File: config.mk
export PLATFORM = asap7
export DESIGN_NAME = fifo_reader
export DESIGN_NICKNAME = d
export VERILOG_FILES = /design/src/rtl/fifo_reader.sv
export SDC_FILE = /design/constraint.sdc
export NUM_CORES = 1
export LEC_CHECK = 0
export ABC_AREA = 1
export BUFFER_PORTS_ARGS = -buffer_cell BUFx2_ASAP7_75t_R
export CORE_MARGIN = 1
export CORE_UTILIZATION = 58
export CORNER = TC
export CTS_CLUSTER_SIZE = 30
export DETAILED_ROUTE_END_ITERATION = 8
export PLACE_DENSITY_LB_ADDON = 0.05
export SLEW_MARGIN = 20
export SYNTH_ARGS = -nofsm -noshare
export SYNTH_HDL_FRONTEND = slang
export SYNTH_SLANG_ARGS = --single-unit
export TNS_END_PERCENT = 30
File: constraint.sdc
# times in ps, capacitances in fF
create_clock -name clk -period 400 [get_ports clk]
set_input_delay 60 -clock clk [delete_from_list [all_inputs] [get_ports clk]]
set_output_delay 60 -clock clk [all_outputs]
set_load 1 [all_outputs]
File: src/rtl/fifo_reader.sv
// fifo_reader: read-side controller for an 8-bit synchronous FIFO.
// Pops the FIFO while there is guaranteed buffer room, captures the registered
// FIFO output one cycle after each pop, and streams bytes out on valid/ready.
module fifo_reader #(
   parameter int unsigned WIDTH     = 8,
   parameter int unsigned BUF_DEPTH = 4,
   parameter int unsigned CNT_W     = 16
) (
   input  logic             clk,
   input  logic             reset,
   input  logic             enable,
   input  logic             fifo_empty,
   input  logic             fifo_underflow,
   input  logic [WIDTH-1:0] fifo_out,
   output logic             fifo_rd_en,
   output logic [WIDTH-1:0] m_data,
   output logic             m_valid,
   input  logic             m_ready,
   output logic             busy,
   output logic [CNT_W-1:0] count,
   output logic             err
);

   localparam int unsigned PTR_W = $clog2(BUF_DEPTH);
   localparam int unsigned OCC_W = PTR_W + 1;
   localparam logic [OCC_W:0] DEPTH_CMP = BUF_DEPTH[OCC_W:0];

   // Control state is implied by (inflight, occ); this is a decoded view of it.
   typedef enum logic [1:0] {StIdle, StRun, StDrain} state_t;

   logic [WIDTH-1:0] buf_mem [BUF_DEPTH];
   logic [PTR_W-1:0] rd_ptr;
   logic [PTR_W-1:0] wr_ptr;
   logic [OCC_W-1:0] occ;
   logic             inflight;
   logic [OCC_W:0]   pending;
   logic             capture;
   logic             deliver;
   state_t           state;

   // Slots already committed: buffered bytes plus the one still on the FIFO output.
   assign pending = {1'b0, occ} + {{OCC_W{1'b0}}, inflight};

   // Pop only when a slot is guaranteed for the byte, so the buffer never overruns.
   assign fifo_rd_en = enable && !fifo_empty && !reset && (pending < DEPTH_CMP);

   assign capture = inflight;
   assign deliver = m_valid && m_ready;

   assign m_valid = (occ != '0);
   assign m_data  = buf_mem[rd_ptr];
   assign busy    = (state != StIdle);

   // Decode control state from the registered occupancy and in-flight flag.
   always_comb begin
      state = StIdle;
      if (inflight || (occ != '0)) begin
         state = enable ? StRun : StDrain;
      end
   end

   // Buffer storage: the byte popped last cycle lands at the write pointer.
   always_ff @(posedge clk or posedge reset) begin
      if (reset) begin
         for (int unsigned i = 0; i < BUF_DEPTH; i++) begin
            buf_mem[i] <= '0;
         end
      end else if (capture) begin
         buf_mem[wr_ptr] <= fifo_out;
      end
   end

   // Pointers, occupancy and in-flight tracking; capture and delivery may coincide.
   always_ff @(posedge clk or posedge reset) begin
      if (reset) begin
         rd_ptr   <= '0;
         wr_ptr   <= '0;
         occ      <= '0;
         inflight <= 1'b0;
      end else begin
         inflight <= fifo_rd_en;
         if (capture) begin
            wr_ptr <= wr_ptr + PTR_W'(1);
         end
         if (deliver) begin
            rd_ptr <= rd_ptr + PTR_W'(1);
         end
         occ <= occ + {{PTR_W{1'b0}}, capture} - {{PTR_W{1'b0}}, deliver};
      end
   end

   // Delivered-byte counter, wraps naturally.
   always_ff @(posedge clk or posedge reset) begin
      if (reset) begin
         count <= '0;
      end else if (deliver) begin
         count <= count + CNT_W'(1);
      end
   end

   // Sticky error: FIFO underflow or a pop request against an empty FIFO.
   always_ff @(posedge clk or posedge reset) begin
      if (reset) begin
         err <= 1'b0;
      end else if (fifo_underflow || (fifo_rd_en && fifo_empty)) begin
         err <= 1'b1;
      end
   end

endmodule

# [Word-level counts from Yosys, hierarchy flattened]
# Index checks and enable logic that the tools add are counted.
[totals] ff_bits=57 inputBits=14 elab_cells=42
[classes] addsub=6 magnitude_cmp=4 mux=8 n_bitwise=2 reduce_logical=12
[op_table] op="32-bit bitwise mux" count=1
[op_table] op="8-bit two-way mux" count=3
[op_table] op="16-bit by 1-bit adder with 16-bit output (second input constant)" count=1
[op_table] op="8-bit binary-select mux with 2-bit select" count=1
[op_table] op="8-bit demux with 2-bit select" count=1
[op_table] op="3-bit >= comparator (second input constant)" count=2
[op_table] op="1-bit logical AND" count=6
[op_table] op="2-bit NOT with 3-bit output" count=2
[op_table] op="2-bit by 1-bit adder with 2-bit output (second input constant)" count=2
[op_table] op="3-bit by 1-bit adder with 4-bit output" count=1
[op_table] op="4-bit by 3-bit less-than comparator with 1-bit output (second input constant)" count=1
[op_table] op="2-bit two-way mux" count=2
[op_table] op="3-bit by 1-bit adder with 3-bit output" count=1
[op_table] op="3-bit by 1-bit less-than comparator with 1-bit output (second input constant)" count=1
[op_table] op="3-bit nonzero test" count=1
[op_table] op="3-bit by 1-bit subtractor with 3-bit output" count=1
[op_table] op="1-bit zero test" count=2
[op_table] op="1-bit logical OR" count=2
[op_table] op="2-bit nonzero test" count=1

# [Depth between registers and ports, before layout]
# Gate-level depths: netlist of run 1.
[depth] word_depth=6 depth_mapped=7 ltp_nobuf=7

# [Worst setup path after synthesis of run 1]
# Ideal clock, no wire load.
[synth_timing] path_kind="input-to-output" start="input port reset" end="output port fifo_rd_en" t_arrival_ps=298.3 required_ps=340.0 slack_ps=41.7 path_stages=2 n_path_buf=0 path_cell_list="INVx1 > AND5x1"
[synth_between] elab_chain_cells=3
[synth_lines] item="from (decl)" line="10" source="input logic reset,"
[synth_lines] item="1-bit zero test (no line)"
[synth_lines] item="1-bit logical AND (2 in series)" line="45" source="assign fifo_rd_en = enable && !fifo_empty && !reset && (pending < DEPTH_CMP);"
[synth_lines] item="to (decl)" line="15" source="output logic fifo_rd_en,"
# No other way between the ends.

# [Worst setup path in the final report of run 1]
[layout_timing] start="register rd_ptr[1]" end="output port m_data[0]"
[layout_between] elab_chain_cells=4
[layout_lines] item="from (decl)" line="32" source="logic [PTR_W-1:0] rd_ptr;"
[layout_lines] item="from (signal assigned)" line="86" source="rd_ptr <= rd_ptr + PTR_W'(1);"
[layout_lines] item="2-bit NOT with 3-bit output (not written as such)" line="51" source="assign m_data = buf_mem[rd_ptr];"
[layout_lines] item="8-bit binary-select mux with 2-bit select" line="51"
[layout_lines] item="8-bit two-way mux (not written as such) (2 in series)" line="51"
[layout_lines] item="to (decl)" line="16" source="output logic [WIDTH-1:0] m_data,"
# No other way between the ends. The select of a mux whose other input is x is not followed.

==> results of run 1 <==
## placed cells by master, fill, tap and decap left out, types with 3 or more instances in the layout
master / instances
XOR2x2: 16
INVx1: 27
AND2x2: 4
BUFx10: 3
AOI21x1: 5
TIEHIx1: 57
OA21x2: 9
AND3x1: 5
DFFASRHQNx1: 57
NOR2x1: 37
AO21x1: 56
BUFx3: 3
OR3x1: 4
NAND2x1: 22
BUFx2: 50
BUFx8: 3
## layout make-up
type                       count  area, um^2  area share
sequential                    57        21.6       0.436
multi-input combinational    173        17.4       0.351
timing repair buffer          44        3.25      0.0656
tie                           57        2.49      0.0503
clock buffer                  15        1.79      0.0362
tap                           60        1.75      0.0353
inverter                      29        1.30      0.0262
## per-stage QoR
step | instances | worst slack (ps) | instance area, um^2
after global routing | 435 | 55.5 | 49.6
after floorplan | 327 | 41.7 | 43.6
after detailed placement | 420 | 109 | 47.8
final | 435 | 69.6 | 49.6
after global placement | 420 | 118 | 47.8
after CTS | 435 | 67.3 | 49.6
## flip-flops by register name, indices dropped and copies added, names as in the netlist
name / count
capture: 1
buf_mem: 32
rd_ptr: 2
wr_ptr: 2
err: 1
occ: 3
count: 16
## power by group through the flow
stage	sequential [uW]	combinational, uW	clock (uW)
global route	287	333	143
global placement	287	315	0
floorplan	284	255	0
detailed placement	288	317	0
finish	283	316	137
CTS	283	318	138
## logic make-up (layout without fill, tap and decap cells)
| logic type | after synthesis | in the layout | share of synthesized area |
|---|---|---|---|
| and+or+nand+nor | 84 | 84 | 0.192 |
| AOI/OAI and AO/OA | 71 | 71 | 0.158 |
| adders and majority gates | 1 | 1 | 0.00496 |
| DFF | 57 | 57 | 0.525 |
| buffers and inverters | 40 | 88 | 0.0517 |
| xor gates and xnor gates | 17 | 17 | 0.0666 |
| other | 1 | 57 | 0.00106 |
## worst paths after layout
kind,startpoint,slack (ps),endpoint
worst max-delay path,rd_ptr[1],70,m_data[0]
worst min-delay path,fifo_underflow,18,err
worst max register to register,occ[1],106,count[14]
worst min register to register,count[14],59,count[14]
max in group asynchronous,reset,308,count[0]
min in group asynchronous,reset,49,capture
## worst register-to-register path, stage by stage (launching register included)
cell         delay [ps]
DFFASRHQNx1          87
NAND2x2              18
OAI21x1              42
NOR2x2               45
NAND3x1              47
NOR2x1               21
AOI21x1              15
## metal layers
metal  vias up  track usage  wire length (um)  part of all wire
M3         143        0.152               316              0.48
M4          28       0.0266                59             0.089
M5           0       0.0327                27             0.041
M1        1002            -                 -                 -
M6           0            0                 0                 0
M2        1406        0.172               258              0.39
M7           -            0                 0                 0
==> impl_metrics.tcl, run 1 <==
set metrics [dict create \
    p_leak_uw 0.0322 \
    ctsHoldBuffers 0 \
    critPathBufInv 2 \
    via_per_inst 5.93 \
    cts_tree "done" \
    synth-seq-area-share 0.525 \
    h-tree-depth 3 \
    fmax_mhz 3030 \
    p_sw_uw 249 \
    drtIter0Drc 61 \
    crit_required_ps 340 \
    numCtsBuffers 9 \
    numPortBuffers 41 \
    min_path_cells 2 \
    dp_hpwl_um 453 \
    synth_top_cell_area_share 0.525 \
    core_um2 67.8 \
    firstDrtPassIters 2 \
    layout-drive-gt1-share 0.261 \
    fin_crit_sh 0.826 \
    synth.most_common_cell "DFFASRHQNx1" \
    crit_type "flop to output port" \
    comb_power_share 0.430 \
    crit_top_cell "AO21x1" \
    synth_seq_cells 57 \
    slew_violations 0 \
    tns_ps 0 \
    path_cells "INVx1 -> AO21x1 -> AO21x1 -> NAND2x1 -> BUFx2" \
    grt_max_degree 58 \
    cp_top_family "buffers and inverters" \
    synthTopCellsByCount "57 x DFFASRHQNx1, 56 x AO21x1, 37 x NOR2x1" \
    grt.overflow.total 0 \
    setup_violations 0 \
    wirelength_um 661 \
    die_area_um2 109 \
    cts_resized 0 \
    synth_top_area_cell "DFFASRHQNx1" \
    worstPathArrival_ps 270 \
    fillers 357 \
    status "completed" \
    worst_slew_pin_slew_ps 169 \
    critPathMaxStageDelay_ps 63 \
    powerDensity_mw_per_mm2 14800 \
    cp.depth 5 \
    rsz0062_at_grt "no" \
    clk_pin_slew_ps 30 \
    grt_pass1_vias 2473 \
    rows 30 \
    synth.distinct_cells 26 \
    grt_pass1_wl_mm 1.10 \
    syn_to_final_growth_pct 20.4 \
    fin_skew_ps 5.79 \
    power_uw 735 \
    drtAntennaViolNets 0 \
    post-cts-setup-buffers 0 \
    synthFlopType "DFFASRHQNx1" \
    post-route-util 0.731 \
    path_max_fanout 17 \
    switching_share 0.338 \
    avgSynthCellArea_um2 0.152 \
    worst_slew_margin_rel 0.473 \
    final.min_clock_period_ps 330 \
    track_usage 0.0779 \
    die_h_um 10.4 \
    cts-root-buf "BUFx2" \
    ir_drop_v 0.00365 \
    fin_nets 386 \
    yosys_warnings 1 \
    syn-cell-area_um2 41.2 \
    worstSetupEndpointType "output port" \
    min_path_type "input port to flop" \
    wire_per_inst_um 1.52 \
    power_frac_clock 0.186 \
    post-route-drc-count 0 \
    n_antenna_cell 0 \
    start_kind "flop" \
    rr_worst_depth 6 \
    initial_utilization 0.607 \
    clk-insertion-delay-late_ps 60 \
    vias 2579 \
    hold_viol 0 \
    synth_area_leaders "DFFASRHQNx1 52%, AO21x1 12%, NOR2x1 7.9%" \
    maxCapViolCount 0 \
    cts.sinks 57 \
    timing.hold.ws_ps 18.1 \
    async_flop_share 1.00 \
    synthCells 271 \
    place_congestion 0.527 \
    crit_slowest_cell "DFFASRHQNx1" \
    seqPwrFrac 0.384 \
    ioPinCount 42 \
    die_w_um 10.4 \
    intPower_uw 487 \
    clock_path_buffers 2 \
]
Power figures use the tool's default switching activity.
==> run 2: changes to the inputs <==
Settings changed: CORE_UTILIZATION 58 to 52.
Clock period 400 ps to 300 ps, I/O delays scaled along.
==> run 2 against run 1 <==
Clock skew fell by 0.65 ps. Non-clock buffer count rose by 7. Power grew 30%. Core utilization is 7.8 points lower. Worst setup slack worse by 62 ps. Clock power hardly changed. Wire length up 2.0%. Critical path depth did not move. Combinational power rose by 41%. Critical endpoint is now m_data[2]. Highest routed layer unchanged.
==> impl_metrics.tcl, run 2 (synthesis results as in run 1) <==
set metrics [dict create \
    final_cells 445 \
    vias 2578 \
    place_congestion 0.536 \
    syn_to_final_growth_pct 21.4 \
    rsz0062_at_grt "yes" \
    fmax_mhz 3420 \
    clock_path_buffers 2 \
    die_h_um 10.9 \
    track_usage 0.0736 \
    maxCapViolCount 0 \
    setup_violations 0 \
    min_path_type "input port to flop" \
    worstSetupEndpointType "output port" \
    top_regs "buf_mem x32, count x16, occ x3" \
    cts_tree "done" \
    grt_pass1_vias 2515 \
    hold_viol 0 \
    crit_required_ps 255 \
    fin_crit_sh 0.975 \
    via_per_inst 5.79 \
    wirelength_um 674 \
    design_area_um2 50.0 \
    h-tree-depth 3 \
    final_cell_mix "57 x DFFASRHQNx1, 57 x TIEHIx1, 56 x AO21x1" \
    initial_utilization 0.538 \
    grt_pass1_wl_mm 1.15 \
    fin_nets 393 \
    dp_hpwl_um 468 \
    rows 32 \
    status "completed" \
    numCtsBuffers 9 \
    core_um2 76.5 \
    ioPinCount 42 \
    start_kind "flop" \
    drtIter0Drc 89 \
    n_antenna_cell 0 \
    post-route-drc-count 0 \
    worst_slew_pin_slew_ps 189 \
    cts-root-buf "BUFx2" \
    die_w_um 10.9 \
    slew_violations 0 \
    layout-drive-gt1-share 0.276 \
    path_max_fanout 15 \
    dpl_cell_area_um2 48.4 \
    wire_per_inst_um 1.51 \
    final.min_clock_period_ps 292 \
    firstDrtPassIters 3 \
    drtAntennaViolNets 0 \
    powerDensity_mw_per_mm2 19100 \
    p_leak_uw 0.0328 \
    crit_type "flop to output port" \
    clk-insertion-delay-late_ps 60 \
    worst_slew_margin_rel 0.409 \
    numPortBuffers 41 \
    die_area_um2 119 \
    largest-register "buf_mem" \
    largest_reg_flops 32 \
    ir_drop_v 0.00472 \
    dp_cells 429 \
    tns_ps 0 \
    worstPathArrival_ps 247 \
    clk_pin_slew_ps 26 \
    grt_max_degree 58 \
    fin_skew_ps 5.14 \
    cts.sinks 57 \
    grt.overflow.total 0 \
]
run 2: final timing paths:
kind | start | end | slack [ps] | depth (start not counted)
min in group asynchronous | reset | err | 25 | 3
setup / recovery | rd_ptr[1] | m_data[2] | 8 | 5
hold reg to reg | count[2] | count[2] | 58 | 1
max in group asynchronous | reset | buf_mem[28] | 217 | 3
setup reg to reg | occ[0] | count[10] | 42 | 6
hold / removal | enable | capture | 6 | 2
run 2: what timing repair did:
item	in CTS	in global routing
hold endpoints to repair	0	1
setup buffers	0	1
gates resized for setup	1	10
pin swaps	0	10
hold buffers	0	1
endpoints found under the setup margin	8	8
run 2: worst max-delay path: stages (launching register included):
cell and delay, ps:
DFFASRHQNx1 75, BUFx6f 33, AO21x1 23, AO21x1 25
NAND2x1 14, BUFx3 18
run 2: area by class of cell:
type / instances / area [um^2]
Timing Repair Buffer: 51 / 4.05
Sequential cell: 57 / 21.6
Tie cell: 57 / 2.49
Inverter: 29 / 1.33
Tap cell: 64 / 1.87
Multi-Input combinational cell: 173 / 17.4
Clock buffer: 14 / 1.22
Fill cell: 449 / 26.6
run 2: power breakdown:
| group | switching [uW] | internal, uW | leakage [uW] | total, uW |
|---|---|---|---|---|
| clock network | 72.8 | 61.7 | 0.00130 | 135 |
| registers | 64.6 | 311 | 0.00948 | 376 |
| logic | 194 | 251 | 0.0220 | 445 |
run 2: per-stage QoR:
| step | total power, uW | hold WS [ps] | setup WS [ps] | utilization |
|---|---|---|---|---|
| finish | 955 | 6.20 | 7.60 | 0.653 |
| global route | 992 | 0.557 | -2.81 | 0.653 |
| CTS | 946 | 2.82 | 1.54 | 0.649 |
| detailed placement | 814 | 58.8 | 45.1 | 0.632 |
| global placement | 809 | 57.9 | 52.1 | 0.632 |
| floorplan | 718 | 52.9 | 29.3 | - |
run 2: routing by layer:
metal / track usage / up-vias / wire, um
M5: 0.0337 / 0 / 28
M4: 0.0244 / 32 / 52
M1: - / 1014 / -
M2: 0.158 / 1424 / 260
M7: 0 / - / 0
M6: 0 / 0 / 0
M3: 0.145 / 108 / 332
==> run 3: changes to the inputs <==
Settings changed: CELL_PAD_IN_SITES_DETAIL_PLACEMENT set to 1, CELL_PAD_IN_SITES_GLOBAL_PLACEMENT set to 1, CORE_UTILIZATION 52 to 42, MAX_ROUTING_LAYER set to M5.
==> run 3 against run 2 <==
Via count increased by 3.4%. Final area rose by 3.3%. Critical path depth rose by 1. Largest cell class unchanged. Highest routed layer unchanged.
==> impl_metrics.tcl, run 3 (synthesis results as in run 1) <==
set metrics [dict create \
    intPower_uw 682 \
    largest-register "buf_mem" \
    wl_m3_um 374 \
    status "completed" \
    worst_slew_pin_slew_ps 178 \
    layout-drive-gt1-share 0.294 \
    crit_top_cell "AO21x1" \
    h-tree-depth 3 \
    fmax_mhz 3380 \
    maxCapViolCount 0 \
    ioPinCount 42 \
    cts-root-buf "BUFx2" \
    track_usage 0.0908 \
    via_per_inst 5.76 \
    numCtsBuffers 9 \
    hold_viol 0 \
    crit_slowest_cell "DFFASRHQNx1" \
    grt.overflow.total 0 \
    switching_share 0.338 \
    grt_pass1_wl_mm 1.24 \
    core_um2 95.5 \
    clock_path_buffers 2 \
    final_cells 463 \
    dp_hpwl_um 515 \
    crit_type "flop to output port" \
    vias 2665 \
    grt_max_degree 58 \
    comb_power_share 0.459 \
    place_congestion 0.553 \
    cp_top_family "flip-flops" \
    design_area_um2 51.6 \
    worstPathArrival_ps 251 \
    drtIter0Drc 50 \
    wire_per_inst_um 1.65 \
    post-route-drc-count 0 \
    powerDensity_mw_per_mm2 20000 \
    start_kind "flop" \
    rows 36 \
    top_regs "buf_mem x32, count x16, occ x3" \
    rrSetupSlack_ps 41 \
    m4WireLength_um 55 \
    dp_cells 438 \
    p_sw_uw 348 \
    rsz0062_at_grt "yes" \
    path_cells "INVx3 -> BUFx6f -> AO21x1 -> AO21x1 -> NAND2x1 -> BUFx3" \
    worst_slew_margin_rel 0.445 \
    die_h_um 11.9 \
    setup_violations 0 \
    numPortBuffers 41 \
    dpl_cell_area_um2 48.7 \
    clk-insertion-delay-late_ps 60 \
    cts.sinks 57 \
    die_area_um2 142 \
    critPathMaxStageDelay_ps 77 \
    clk_pin_slew_ps 29 \
    seqPwrFrac 0.366 \
    grt_pass1_vias 2699 \
    initial_utilization 0.431 \
    fin_crit_sh 0.986 \
    min_path_type "input port to flop" \
    largest_reg_flops 32 \
    n_antenna_cell 0 \
    worstSetupEndpointType "output port" \
    fin_skew_ps 5.42 \
    p_leak_uw 0.0348 \
    slew_violations 0 \
    crit_required_ps 255 \
    wl_m2_um 299 \
    firstDrtPassIters 3 \
    wirelength_um 762 \
    syn_to_final_growth_pct 25.3 \
    fin_nets 401 \
    final_cell_mix "57 x DFFASRHQNx1, 57 x TIEHIx1, 56 x AO21x1" \
    ir_drop_v 0.00479 \
    power_frac_clock 0.175 \
    die_w_um 11.9 \
    drtAntennaViolNets 0 \
    critPathBufInv 3 \
    cts_tree "done" \
    final.min_clock_period_ps 296 \
    path_max_fanout 5 \
]
[run 3: changes by cell type in the layout (fill, tap and decap cells not counted), sizes merged]
cell,change
BUF,+10
[run 3: cell type report]
| type | instances | area (um^2) |
|---|---|---|
| tie cells | 57 | 2.49 |
| inverters | 29 | 1.33 |
| repair buffers | 59 | 4.91 |
| well taps | 72 | 2.10 |
| flip-flops and latches | 57 | 21.6 |
| fillers | 680 | 43.9 |
| multi-input cells | 173 | 17.4 |
| clock buffers | 16 | 1.76 |
[run 3: what timing repair did]
action | CTS | global route
endpoints found under the setup margin | 8 | 9
pin swaps | 0 | 0
gates resized for setup | 4 | 14
hold buffers | 1 | 2
hold endpoints to repair | 1 | 3
cloned | 0 | 1
setup buffers | 0 | 5
[run 3: routing by layer]
layer / part of all wire / track usage
M7: 0 / -
M6: 0 / -
M5: 0.042 / 0.0299
M4: 0.072 / 0.0211
M3: 0.49 / 0.143
M2: 0.39 / 0.148
[run 3: final timing paths]
check | start | to | cells past startpoint
setup / recovery | rd_ptr[1] | m_data[2] | 6
hold / removal | fifo_out[0] | buf_mem[8] | 2
setup reg to reg | occ[0] | count[14] | 6
hold reg to reg | count[14] | count[14] | 1
max in group asynchronous | reset | buf_mem[11] | 3
min in group asynchronous | reset | occ[0] | 3
[run 3: metrics by stage]
stage / worst slack [ps] / utilization / setup TNS, ps / total power (uW) / hold WS [ps]
finish: 4.12 / 0.540 / 0 / 1030 / 5.94
global route: -7.69 / 0.540 / -52.6 / 1070 / 0.510
CTS: -0.000167 / 0.530 / 0 / 998 / 1.97
detailed placement: 43.4 / 0.510 / 0 / 816 / 58.7
global placement: 48.7 / 0.510 / 0 / 811 / 58.0
floorplan: 29.3 / - / 0 / 718 / 52.9
[run 3: power by group through the flow]
stage / Combinational [uW] / Sequential (uW) / Clock [uW]
4_1_cts: 438 / 377 / 183
6_report: 472 / 377 / 181
5_1_grt: 499 / 383 / 190
3_3_place_gp: 431 / 381 / 0
2_1_floorplan: 339 / 379 / 0
3_5_place_dp: 434 / 382 / 0
[run 3: worst register-to-register path: stages (launching register included)]
cell and delay (ps):
DFFASRHQNx1 78, INVx2 17, OAI21x1 29, NOR2x2 35, NAND3x1 45, NOR2x1 21, AOI21x1 16
